$ cat src/rtl/ad_envelope.sv
// ad_envelope -- attack/decay envelope generator with built-in VCA.
//
// A rising edge of sample_clk (seen in the clk domain) is a "tick". On each
// tick the block latches its sample inputs, updates the gate comparator,
// the envelope state machine and the end-of-cycle flag. The sample outputs
// are refreshed one clk later and then hold until the next tick.
//
// Ports:
//   clk          system clock, rising edge
//   rst_n        asynchronous active-low reset
//   sample_clk   sample strobe level (synchronous to clk)
//   sample_in0   gate / trigger CV (signed)
//   sample_in1   audio input to the VCA (signed)
//   sample_in2   attack-rate CV (signed, negative treated as 0)
//   sample_in3   decay-rate CV (signed, negative treated as 0)
//   jack         jack-insertion flags, bit 0 = in0 cable present
//   sample_out0  envelope level 0..32767
//   sample_out1  VCA output: (in1 * env) >>> 15
//   sample_out2  gate monitor (20000 / 0)
//   sample_out3  end-of-cycle pulse (20000 for one sample / 0)
module ad_envelope #(
    parameter int W          = 16,
    parameter int GATE_ON    = 4000,
    parameter int GATE_OFF   = 2000,
    parameter int RATE_SHIFT = 6
) (
    input  logic                clk,
    input  logic                rst_n,
    input  logic                sample_clk,
    input  logic signed [W-1:0] sample_in0,
    input  logic signed [W-1:0] sample_in1,
    input  logic signed [W-1:0] sample_in2,
    input  logic signed [W-1:0] sample_in3,
    input  logic [7:0]          jack,
    output logic signed [W-1:0] sample_out0,
    output logic signed [W-1:0] sample_out1,
    output logic signed [W-1:0] sample_out2,
    output logic signed [W-1:0] sample_out3
);

    typedef enum logic [1:0] {
        IDLE   = 2'd0,
        ATTACK = 2'd1,
        DECAY  = 2'd2
    } state_t;

    // Envelope arithmetic is two bits wider than a sample so that
    // env + rate can never wrap and env - rate keeps a sign bit.
    localparam int EW = W + 2;

    localparam logic signed [W-1:0]  GATE_ON_S  = W'(GATE_ON);
    localparam logic signed [W-1:0]  GATE_OFF_S = W'(GATE_OFF);
    localparam logic        [EW-1:0] ENV_MAX_X  = EW'(32767);
    localparam logic        [15:0]   ENV_MAX    = 16'd32767;
    localparam logic signed [W-1:0]  MON_HIGH   = W'(20000);

    logic                sample_clk_reg;
    logic                tick;
    logic                tick_reg;

    logic signed [W-1:0] in0_reg;
    logic signed [W-1:0] in1_reg;
    logic signed [W-1:0] in2_reg;
    logic signed [W-1:0] in3_reg;
    logic [7:0]          jack_reg;

    state_t              state_reg;
    state_t              state_next;
    logic [15:0]         env_reg;
    logic [15:0]         env_next;
    logic                gate_reg;
    logic                gate_next;
    logic                eoc_reg;
    logic                eoc_next;

    logic [W-1:0]        rate_a;
    logic [W-1:0]        rate_d;
    logic [EW-1:0]       env_sum;
    logic signed [EW-1:0] env_diff;
    logic                gate_rise;
    logic                decay_zero;

    logic signed [2*W-1:0] vca_prod;
    logic signed [2*W-1:0] vca_shift;
    logic                  unused_bits;

    assign tick = sample_clk & ~sample_clk_reg;

    // 1 + (max(cv,0) >> RATE_SHIFT): a zero rate would stall the envelope.
    function automatic logic [W-1:0] rate_of(input logic signed [W-1:0] cv);
        logic [W-1:0] mag;
        mag = cv[W-1] ? '0 : $unsigned(cv);
        return (mag >> RATE_SHIFT) + W'(1);
    endfunction

    assign rate_a     = rate_of(sample_in2);
    assign rate_d     = rate_of(sample_in3);
    assign env_sum    = EW'(env_reg) + EW'(rate_a);
    assign env_diff   = $signed(EW'(env_reg)) - $signed(EW'(rate_d));
    assign decay_zero = env_diff[EW-1] | (env_diff == '0);

    // Gate comparator with hysteresis; an unplugged in0 jack forces it low.
    always_comb begin
        gate_next = gate_reg;
        if (!jack[0]) begin
            gate_next = 1'b0;
        end else if (sample_in0 > GATE_ON_S) begin
            gate_next = 1'b1;
        end else if (sample_in0 < GATE_OFF_S) begin
            gate_next = 1'b0;
        end
    end

    assign gate_rise = gate_next & ~gate_reg;

    // Envelope next-state logic. Only applied on ticks.
    always_comb begin
        state_next = state_reg;
        env_next   = env_reg;
        eoc_next   = 1'b0;
        case (state_reg)
            IDLE: begin
                env_next = '0;
                if (gate_rise) begin
                    state_next = ATTACK;
                end
            end
            ATTACK: begin
                // Retriggers are ignored while still rising.
                if (env_sum >= ENV_MAX_X) begin
                    env_next   = ENV_MAX;
                    state_next = DECAY;
                end else begin
                    env_next = 16'(env_sum);
                end
            end
            DECAY: begin
                if (decay_zero) begin
                    env_next = '0;
                    if (gate_rise) begin
                        // Retrigger beats end-of-cycle: restart from zero.
                        state_next = ATTACK;
                    end else begin
                        state_next = IDLE;
                        eoc_next   = 1'b1;
                    end
                end else if (gate_rise) begin
                    // Retrigger: keep the level, attack resumes next tick.
                    state_next = ATTACK;
                end else begin
                    env_next = 16'(env_diff);
                end
            end
            default: begin
                state_next = IDLE;
                env_next   = '0;
            end
        endcase
    end

    always_ff @(posedge clk or negedge rst_n) begin
        if (!rst_n) begin
            sample_clk_reg <= 1'b0;
            tick_reg       <= 1'b0;
            in0_reg        <= '0;
            in1_reg        <= '0;
            in2_reg        <= '0;
            in3_reg        <= '0;
            jack_reg       <= '0;
            state_reg      <= IDLE;
            env_reg        <= '0;
            gate_reg       <= 1'b0;
            eoc_reg        <= 1'b0;
        end else begin
            sample_clk_reg <= sample_clk;
            tick_reg       <= tick;
            if (tick) begin
                in0_reg   <= sample_in0;
                in1_reg   <= sample_in1;
                in2_reg   <= sample_in2;
                in3_reg   <= sample_in3;
                jack_reg  <= jack;
                state_reg <= state_next;
                env_reg   <= env_next;
                gate_reg  <= gate_next;
                eoc_reg   <= eoc_next;
            end
        end
    end

    // VCA: full signed 2W-bit product, arithmetic shift, keep low W bits.
    assign vca_prod  = $signed({{W{in1_reg[W-1]}}, in1_reg}) * $signed((2 * W)'(env_reg));
    assign vca_shift = vca_prod >>> 15;

    // Latched copies that no downstream logic consumes are kept for
    // observability only.
    assign unused_bits = ^{in0_reg, in2_reg, in3_reg, jack_reg, vca_shift[2*W-1:W]};

    always_ff @(posedge clk or negedge rst_n) begin
        if (!rst_n) begin
            sample_out0 <= '0;
            sample_out1 <= '0;
            sample_out2 <= '0;
            sample_out3 <= '0;
        end else if (tick_reg) begin
            sample_out0 <= W'(env_reg);
            sample_out1 <= vca_shift[W-1:0];
            sample_out2 <= gate_reg ? MON_HIGH : '0;
            sample_out3 <= eoc_reg ? MON_HIGH : '0;
        end
    end

endmodule

$ cat config.mk
export PLATFORM = asap7
export DESIGN_NAME = ad_envelope
export DESIGN_NICKNAME = d
export VERILOG_FILES = /design/src/rtl/ad_envelope.sv
export SDC_FILE = /design/constraint.sdc
export NUM_CORES = 1
export LEC_CHECK = 0
export BUFFER_PORTS_ARGS = -buffer_cell BUFx2_ASAP7_75t_R
export CORE_ASPECT_RATIO = 2
export CORE_MARGIN = 1
export CORE_UTILIZATION = 55
export CORNER = TC
export DETAILED_ROUTE_END_ITERATION = 6
export PLACE_DENSITY = 0.79
export SLEW_MARGIN = 20
export SYNTH_ARGS = -nofsm -noshare
export SYNTH_HDL_FRONTEND = slang
export SYNTH_SLANG_ARGS = --single-unit
$ cat constraint.sdc
# times in ps, capacitances in fF
create_clock -name clk -period 2530 [get_ports clk]
set_clock_uncertainty 15 [all_clocks]
set_input_delay 506 -clock clk [delete_from_list [all_inputs] [get_ports clk]]
set_output_delay 506 -clock clk [all_outputs]
set_load 0.5 [all_outputs]
==> results of run 1 <==
metal layers:
| metal | track usage (%) | vias to the layer above | wire length, um |
|---|---|---|---|
| M5 | 1.55 | 0 | 59 |
| M3 | 24.5 | 731 | 2030 |
| M2 | 21.9 | 7476 | 1130 |
| M6 | 0 | 0 | 0 |
| M1 | - | 4779 | - |
| M7 | 0 | - | 0 |
| M4 | 2.39 | 75 | 344 |
through the flow:
| step | hold WS [ps] | setup slack [ps] |
|---|---|---|
| floorplan | 47.4 | 1285 |
| global placement | 50.1 | 1218 |
| detailed placement | 50.7 | 1213 |
| CTS | 50.6 | 1274 |
| global route | 52.2 | 1248 |
| finish | 50.3 | 1272 |
area by class of cell:
| type | count | area [sq um] | area share (%) |
|---|---|---|---|
| multi-input combinational | 1110 | 136 | 67.4 |
| sequential | 72 | 27.3 | 13.6 |
| inverter | 396 | 17.3 | 8.60 |
| timing repair buffer | 119 | 9.04 | 4.49 |
| tap | 194 | 5.66 | 2.81 |
| tie | 94 | 4.11 | 2.04 |
| clock buffer | 9 | 1.57 | 0.782 |
| clock inverter | 6 | 0.554 | 0.275 |
synth_stat cells (5+ instances only):
cell | count | share of area (%)
NAND2x1 | 56 | 2.6
AND2x2 | 67 | 3.1
AOI21x1 | 22 | 1.4
OR4x1 | 18 | 0.97
XOR2x2 | 38 | 3.2
BUFx3 | 5 | 0.23
AO32x1 | 6 | 0.37
OAI22x1 | 5 | 0.38
BUFx2 | 109 | 4.2
XNOR2x1 | 5 | 0.46
AND4x1 | 8 | 0.43
MAJx2 | 27 | 1.9
AND3x1 | 19 | 0.87
AO22x1 | 8 | 0.55
OR2x2 | 44 | 2.0
XNOR2x2 | 74 | 6.2
OA211x2 | 21 | 1.3
NOR2x1 | 257 | 12
AO21x1 | 78 | 3.6
INVx1 | 396 | 9.1
DFFASRHQNx1 | 72 | 14
BUFx6f | 6 | 0.46
FAx1 | 195 | 21
OAI21x1 | 12 | 0.74
OA21x2 | 76 | 4.1
OR3x1 | 40 | 1.8
logic make-up after synthesis:
logic type               after synthesis
AND/OR/NAND/NOR                      519
adder cells (fa/ha/maj)              222
flip-flops                            72
buffers and inverters                518
other                                  2
XOR/XNOR                             118
AO/OA/AOI/OAI                        251
worst max path at each step:
stage                              start     endpoint  slack, ps
final                     sample_in2[15]  env_reg[14]       1272
after CTS                 sample_in2[15]  env_reg[14]       1274
after floorplan           sample_in2[15]   env_reg[3]       1285
after global placement    sample_in2[15]  env_reg[14]       1218
after global routing      sample_in2[15]  env_reg[14]       1248
after detailed placement  sample_in2[15]  env_reg[14]       1213
critical path, cell delays in order:
cell and delay (ps):
BUFx2 19, INVx1 50, AOI21x1 35, FAx1 29, INVx1 18, FAx1 45
FAx1 44, INVx1 30, OA21x2 27, OA21x2 20, OR2x2 18, AO32x1 35
NOR2x1 17, OR3x1 33, OAI21x1 12, FAx1 34, OR3x1 49, NOR2x1 17
XOR2x2 30, OR4x1 34, OR5x1 47, OA21x2 41, OA211x2 46, OAI22x1 15
AO21x1 24
==> results.yml, run 1 <==
layout:
  utilization_pct: 58.8
  area_growth_pct: 5.98
  final_common_cell: "INVx1"
  stdcell_count: 2000
  fillers: 1899
  layout-drive-gt1-share_pct: 27.6
  diodes: 0
  layout_common_cells: "396 x INVx1, 257 x NOR2x1, 195 x FAx1"
  final_net_count: 2072
  final_area_sq_um: 201
critical_path:
  arrival_ps: 1282
  worst_r2r_endpoint: "sample_out1[11]"
  start_kind: "input pin"
  critical_path_class: "input pin to flop"
  required_ps: 2553
  r2r_setup_slack_ps: 1545
  reg2reg_depth: 22
  regToRegStartpoint: "in1_reg[1]"
  end_kind: "flop"
  cp_max_fo: 15
floorplanning:
  core_area_sq_um: 342
  start_util_pct: 55.5
  fp.dieW_um: 15.1
  ios: 139
  rows: 97
  dieArea_sq_um: 428
  die_h_um: 28.3
detailed_routing:
  postRouteAntennaNets: 0
  post_drt_wl_per_cell_um: 1.79
  num_vias: 13100
  avgViaCountPerCell: 6.53
  route.detailed.drc: 0
  drt_first_pass_iters: 4
  drt_first_iter_violations: 314
  wl_mm: 3.57
yosys:
  async_reset_ff_share_pct: 100
  syn_avg_cell_area_sq_um: 0.112
  synth_comb_area_leader: "simple AND/OR/NAND/NOR gates"
  synthXorXnorAreaFrac_pct: 10.0
  ys_ff_latch: 72
  synthFlopType: "DFFASRHQNx1"
  synthAdderAreaFrac_pct: 22.8
  yosysWarnings: 1
  netlist_instances: 1702
  yosysSeqAreaShare_pct: 14.4
  synthSimpleGateAreaFrac_pct: 24.3
  ys_types: 42
  synthesis.area_sq_um: 190
  synth_compound_area_share_pct: 14.3
timing:
  fin_tns_setup_ps: 0
  slew_headroom_pct: 30.2
  hold_viol_final: 0
  post-route-period-util_pct: 49.7
  setup_viol: 0
  fin_crit_ps: 1258
  rsz0062_at_grt: "false"
  final-max-slew-violation-count: 0
  worst_pin_slew_ps: 223
  max_freq_mhz: 795
global_routing:
  gr-total-overflow: 0
  grt_max_degree: 51
  grtUsageTotal_pct: 10.5
  grt_pass1_vias: 12800
  grt_pass1_wl_mm: 5.93
cts:
  tritoncts: "done"
  clock_sinks: 72
  cts_hold_buf: 0
  cts.clk_slew.worst_paths_ps: 17
  root_buffer: "BUFx8"
  cts.repair.resized: 0
  clk_latency_ps: 57
  htreeDepth: 3
  cts_made_buffers: 9
  clk_path_buf_depth: 2
  postCtsSetupBuffers: 0
place:
  dpl_cell_area_sq_um: 199
  hpwl_mm: 2.88
  portBuffers: 97
  gp_congestion: 0.561
  placed_cells: 1983
worst_hold_path:
  min_to: "state_reg[1]"
  hp-class: "flop to flop"
  min_from: "state_reg[1]"
  worstHoldPathCells: 1
run_status:
  status: "finished clean"
run:
  drv_cap: 0
Power of run 1 is not shown: default switching activity piles up to over one toggle a cycle in this logic, so the estimate is an artifact.
==> run 2, diff against run 1 <==
ABC_AREA = 1   (was unset)
PLACE_DENSITY = 0.81   (was 0.79)
clock period = 1030 ps   (was 2530 ps; I/O delays follow)
==> results.yml, run 2 <==
yosys:
  yosysSeqAreaShare_pct: 14.4
  netlist_instances: 1727
  yosysTopAreaCell: "FAx1"
  yosysTopAreaCellShare_pct: 21.0
  yosysMostFrequentCell: "INVx1"
  synthFlopType: "DFFASRHQNx1"
  ys_types: 41
  ys_ff_latch: 72
  synthTopCellsByArea: "FAx1 21%, NOR2x1 15%, DFFASRHQNx1 14%, INVx1 10%, XOR2x2 9.7%"
  synthTopCellsByCount: "439 x INVx1, 326 x NOR2x1, 195 x FAx1"
  synthesis.area_sq_um: 189
  async_reset_ff_share_pct: 100
  yosysWarnings: 1
  syn_avg_cell_area_sq_um: 0.110
critical_path:
  worst_r2r_endpoint: "sample_out1[14]"
  required_ps: 1048
  path_delay_family: "adder cells"
  cp_max_fo: 17
  end_kind: "flop"
  r2r_setup_slack_ps: 150
  regToRegStartpoint: "in1_reg[1]"
  critical_path_class: "flop to flop"
  worstSetupEndpoint: "sample_out1[14]"
  reg2reg_depth: 19
  start_kind: "flop"
  crit_chain: "NOR2x1, FAx1, INVx1, FAx1, NOR3x1, FAx1, INVx1, AND2x2, FAx1, XOR2x2, INVx1, OAI21x1, AOI21x1, OAI21x1, AOI21x1, OAI21x1, AOI21x1, XOR2x2, OAI21x1"
  critPathBufInv: 3
  critical_path.slowest_cell: "DFFASRHQNx1"
  arrival_ps: 899
  max_stage_delay_ps: 138
  startpoint: "in1_reg[1]"
  path_depth: 19
cts:
  cts.repair.resized: 0
  cts_made_buffers: 9
  cts.clk_slew.worst_paths_ps: 16
  cts_hold_buf: 0
  root_buffer: "BUFx8"
  tritoncts: "done"
  clock_sinks: 72
  clk_latency_ps: 58
  htreeDepth: 3
  postCtsSetupBuffers: 0
  clk_path_buf_depth: 2
layout:
  fillers: 1765
  final_common_cell: "INVx1"
  utilization_pct: 59.7
  layout-drive-gt1-share_pct: 21.0
  layout_common_cells: "439 x INVx1, 326 x NOR2x1, 195 x FAx1"
  final_net_count: 2113
  stdcell_count: 2040
  diodes: 0
  area_growth_pct: 6.83
floorplanning:
  rows: 96
  fp.dieW_um: 15.1
  ios: 139
  dieArea_sq_um: 427
  die_h_um: 28.2
  start_util_pct: 55.8
  core_area_sq_um: 339
detailed_routing:
  route.m3.wl_mm: 2.33
  drt_first_pass_iters: 6
  drt_first_iter_violations: 335
  post_drt_wl_per_cell_um: 1.87
  wl_m4_um: 367
  wl_mm: 3.81
  avgViaCountPerCell: 6.30
  postRouteAntennaNets: 0
  route.detailed.drc: 0
  num_vias: 12800
  m2Wirelength_mm: 1.01
place:
  gp_congestion: 0.616
  placed_cells: 2024
  portBuffers: 97
  hpwl_mm: 3.33
timing:
  setup_viol: 0
  max_freq_mhz: 1140
  worst_pin_slew_ps: 207
  final-max-slew-violation-count: 0
  post-route-period-util_pct: 85.5
  hold_viol_final: 0
  fin_tns_setup_ps: 0
  slew_headroom_pct: 35.4
  rsz0062_at_grt: "false"
  fin_crit_ps: 880
global_routing:
  grtUsageTotal_pct: 11.5
  gr-total-overflow: 0
  grt_pass1_vias: 13300
  grt_pass1_wl_mm: 6.28
  grt_max_degree: 50
worst_hold_path:
  hp-class: "flop to flop"
  min_from: "state_reg[1]"
run:
  drv_cap: 0
run_status:
  status: "finished clean"
run 2: cell types whose count changed in the layout (fill, tap and decap cells not counted), sizes merged, moves of 17 or more:
cell	before	now
XOR2	39	115
NOR2	259	328
XNOR2	79	11
OA21	76	20
AOI21	22	73
INV	402	444
OR2	45	5
OR3	40	5
OAI21	12	41
MAJ	27	1
AND3	19	41
AO21	81	98
run 2: how the worst min path moves through the flow:
| stage | end | cells past startpoint |
|---|---|---|
| after CTS | state_reg[1] | 1 |
| after global routing | state_reg[1] | 1 |
| after floorplan | state_reg[1] | 1 |
| final | state_reg[1] | 1 |
| after detailed placement | state_reg[1] | 1 |
| after global placement | state_reg[1] | 1 |
run 2: area by class of cell:
cell class                      count  area [sq um]  share of cell area, %
Timing Repair Buffer              124          9.43                   4.67
Clock inverter                      3         0.277                  0.137
Clock buffer                       13          2.20                   1.09
Inverter                          441          19.4                   9.60
Multi-Input combinational cell   1101           134                   66.2
Tie cell                           94          4.11                   2.03
Tap cell                          192          5.60                   2.77
Sequential cell                    72          27.3                   13.5
run 2: metrics by stage:
step	hold WS [ps]	setup WS [ps]	cell area, sq um
6_report	41.5	150	202
5_1_grt	43.7	111	202
4_1_cts	41.9	146	202
3_5_place_dp	42.3	110	200
3_3_place_gp	41.8	121	200
2_1_floorplan	39.7	190	193
run 2: routing by layer:
| layer | global-route usage, % | up-vias | part of all wire [%] |
|---|---|---|---|
| M1 | - | 4737 | - |
| M2 | 20.4 | 7229 | 26 |
| M3 | 28.9 | 793 | 61 |
| M4 | 2.43 | 85 | 9.6 |
| M5 | 2.88 | 0 | 2.7 |
| M6 | 0 | 0 | 0 |
| M7 | 0 | - | 0 |
run 2: cell families after synthesis:
group | synth area share [%]
DFF | 14.4
AOI/OAI and AO/OA | 13.8
buffers and inverters | 14.8
adders and majority gates | 21.1
other | 0.0462
xor gates and xnor gates | 10.7
and+or+nand+nor | 25.2
run 2: worst reg2reg max path: stages, from the launching register on:
cell	delay, ps
DFFASRHQNx1	138
NOR2x1	50
FAx1	55
INVx1	21
FAx1	116
NOR3x1	62
FAx1	58
INVx1	19
AND2x2	25
FAx1	67
XOR2x2	57
INVx1	14
OAI21x1	16
AOI21x1	14
OAI21x1	21
AOI21x1	21
OAI21x1	31
AOI21x1	17
XOR2x2	29
OAI21x1	12
Power of run 2 is left out for the same reason.
==> run 3, diff against run 2 <==
CORE_UTILIZATION = 56   (was 55)
PLACE_DENSITY = 0.83   (was 0.81)
==> results.yml, run 3 (synthesis results as in run 2) <==
critical_path:
  r2r_setup_slack_ps: 129
  crit_chain: "INVx1, NOR2x1, FAx1, INVx1, FAx1, INVx1, FAx1, INVx1, FAx1, INVx1, FAx1, INVx1, FAx1, XOR2x2, AND2x2, AO21x1, AOI21x1, OAI21x1, AOI21x1, XOR2x2, AOI21x1"
  critical_path.slowest_cell: "DFFASRHQNx1"
  critical_path_class: "flop to flop"
  path_delay_family: "adder cells"
  end_kind: "flop"
  cp_max_fo: 13
  critPathBufInv: 6
  max_stage_delay_ps: 123
  arrival_ps: 922
  start_kind: "flop"
  required_ps: 1051
timing:
  setup_viol: 0
  final-max-slew-violation-count: 0
  post-route-period-util_pct: 87.5
  max_freq_mhz: 1110
  hold_viol_final: 0
  fin_crit_ps: 901
  whs_ps: 43.1
  rsz0062_at_grt: "false"
  worst_pin_slew_ps: 212
  fin_tns_setup_ps: 0
  slew_headroom_pct: 33.8
floorplanning:
  fp.dieW_um: 15.0
  start_util_pct: 56.9
  die_h_um: 28.0
  dieArea_sq_um: 420
  core_area_sq_um: 332
  rows: 95
  ios: 139
layout:
  final_common_cell: "INVx1"
  layout_common_cells: "439 x INVx1, 326 x NOR2x1, 195 x FAx1"
  multi_input_area_sq_um: 134
  area_growth_pct: 7.01
  regArea_sq_um: 27.3
  layout-drive-gt1-share_pct: 21.1
  stdcell_count: 2039
  diodes: 0
  final_net_count: 2114
  fillers: 1720
global_routing:
  grtUsageTotal_pct: 11.6
  grt_pass1_vias: 13500
  grt_pass1_wl_mm: 6.32
  grt_max_degree: 73
  gr-total-overflow: 0
detailed_routing:
  route.m3.wl_mm: 2.31
  m2Wirelength_um: 997
  route.detailed.drc: 0
  avgViaCountPerCell: 6.29
  postRouteAntennaNets: 0
  wl_mm: 3.84
  drt_first_pass_iters: 5
  num_vias: 12800
  drt_first_iter_violations: 213
  post_drt_wl_per_cell_um: 1.88
  wl_m4_um: 381
cts:
  tritoncts: "done"
  cts_hold_buf: 0
  clk_latency_ps: 57
  postCtsSetupBuffers: 0
  clk_path_buf_depth: 2
  cts.repair.resized: 0
  cts.clk_slew.worst_paths_ps: 17
  cts_made_buffers: 9
  clock_sinks: 72
  root_buffer: "BUFx8"
  htreeDepth: 3
place:
  gp_congestion: 0.602
  portBuffers: 97
  placed_cells: 2021
  hpwl_mm: 3.32
run_status:
  status: "finished clean"
run:
  drv_cap: 0
worst_hold_path:
  hp-class: "flop to flop"
[run 3: cell types whose count changed in the layout (fill, tap and decap cells not counted)]
cell	change
BUFx8	-1
BUFx10	-1
INVx6	+1
BUFx16f	+2
BUFx3	-1
INVx5	+1
[run 3: layout make-up]
type | count | area share [%]
clock buffer | 11 | 0.900
clock inverter | 5 | 0.245
inverter | 441 | 9.58
multi-input combinational | 1101 | 66.1
sequential | 72 | 13.5
tap | 190 | 2.74
tie | 94 | 2.03
timing repair buffer | 125 | 4.93
[run 3: through the flow]
stage | instance area, sq um | util [%] | setup slack (ps)
2_1_floorplan | 193 | - | 190
3_3_place_gp | 199 | 60.0 | 111
3_5_place_dp | 199 | 60.0 | 97.3
5_1_grt | 202 | 60.9 | 84.2
6_report | 202 | 60.9 | 129
4_1_cts | 202 | 60.7 | 134
[run 3: layer usage]
layer | track usage (%) | up-vias
M5 | 3.63 | 2
M6 | 0 | 0
M3 | 28.9 | 798
M7 | 0 | -
M2 | 20.1 | 7169
M1 | - | 4741
M4 | 2.86 | 107
[run 3: worst register-to-register path, delay by kind of cell, from the launching register on]
family | cells | stage delay, ps
AOI/OAI and AO/OA | 5 | 100
xor gates and xnor gates | 2 | 80
adders and majority gates | 6 | 301
buffers and inverters | 6 | 196
DFF | 1 | 123
and+or+nand+nor | 2 | 67
[run 3: final timing paths]
kind | from | depth (start not counted) | endpoint
setup / recovery | env_reg[3] | 21 | sample_out1[15]
hold / removal | state_reg[1] | 1 | state_reg[1]
setup reg to reg | env_reg[3] | 21 | sample_out1[15]
hold reg to reg | state_reg[1] | 1 | state_reg[1]
max in group asynchronous | rst_n | 3 | sample_out0[5]
min in group asynchronous | rst_n | 2 | env_reg[7]
Power of run 3 is left out for the same reason.
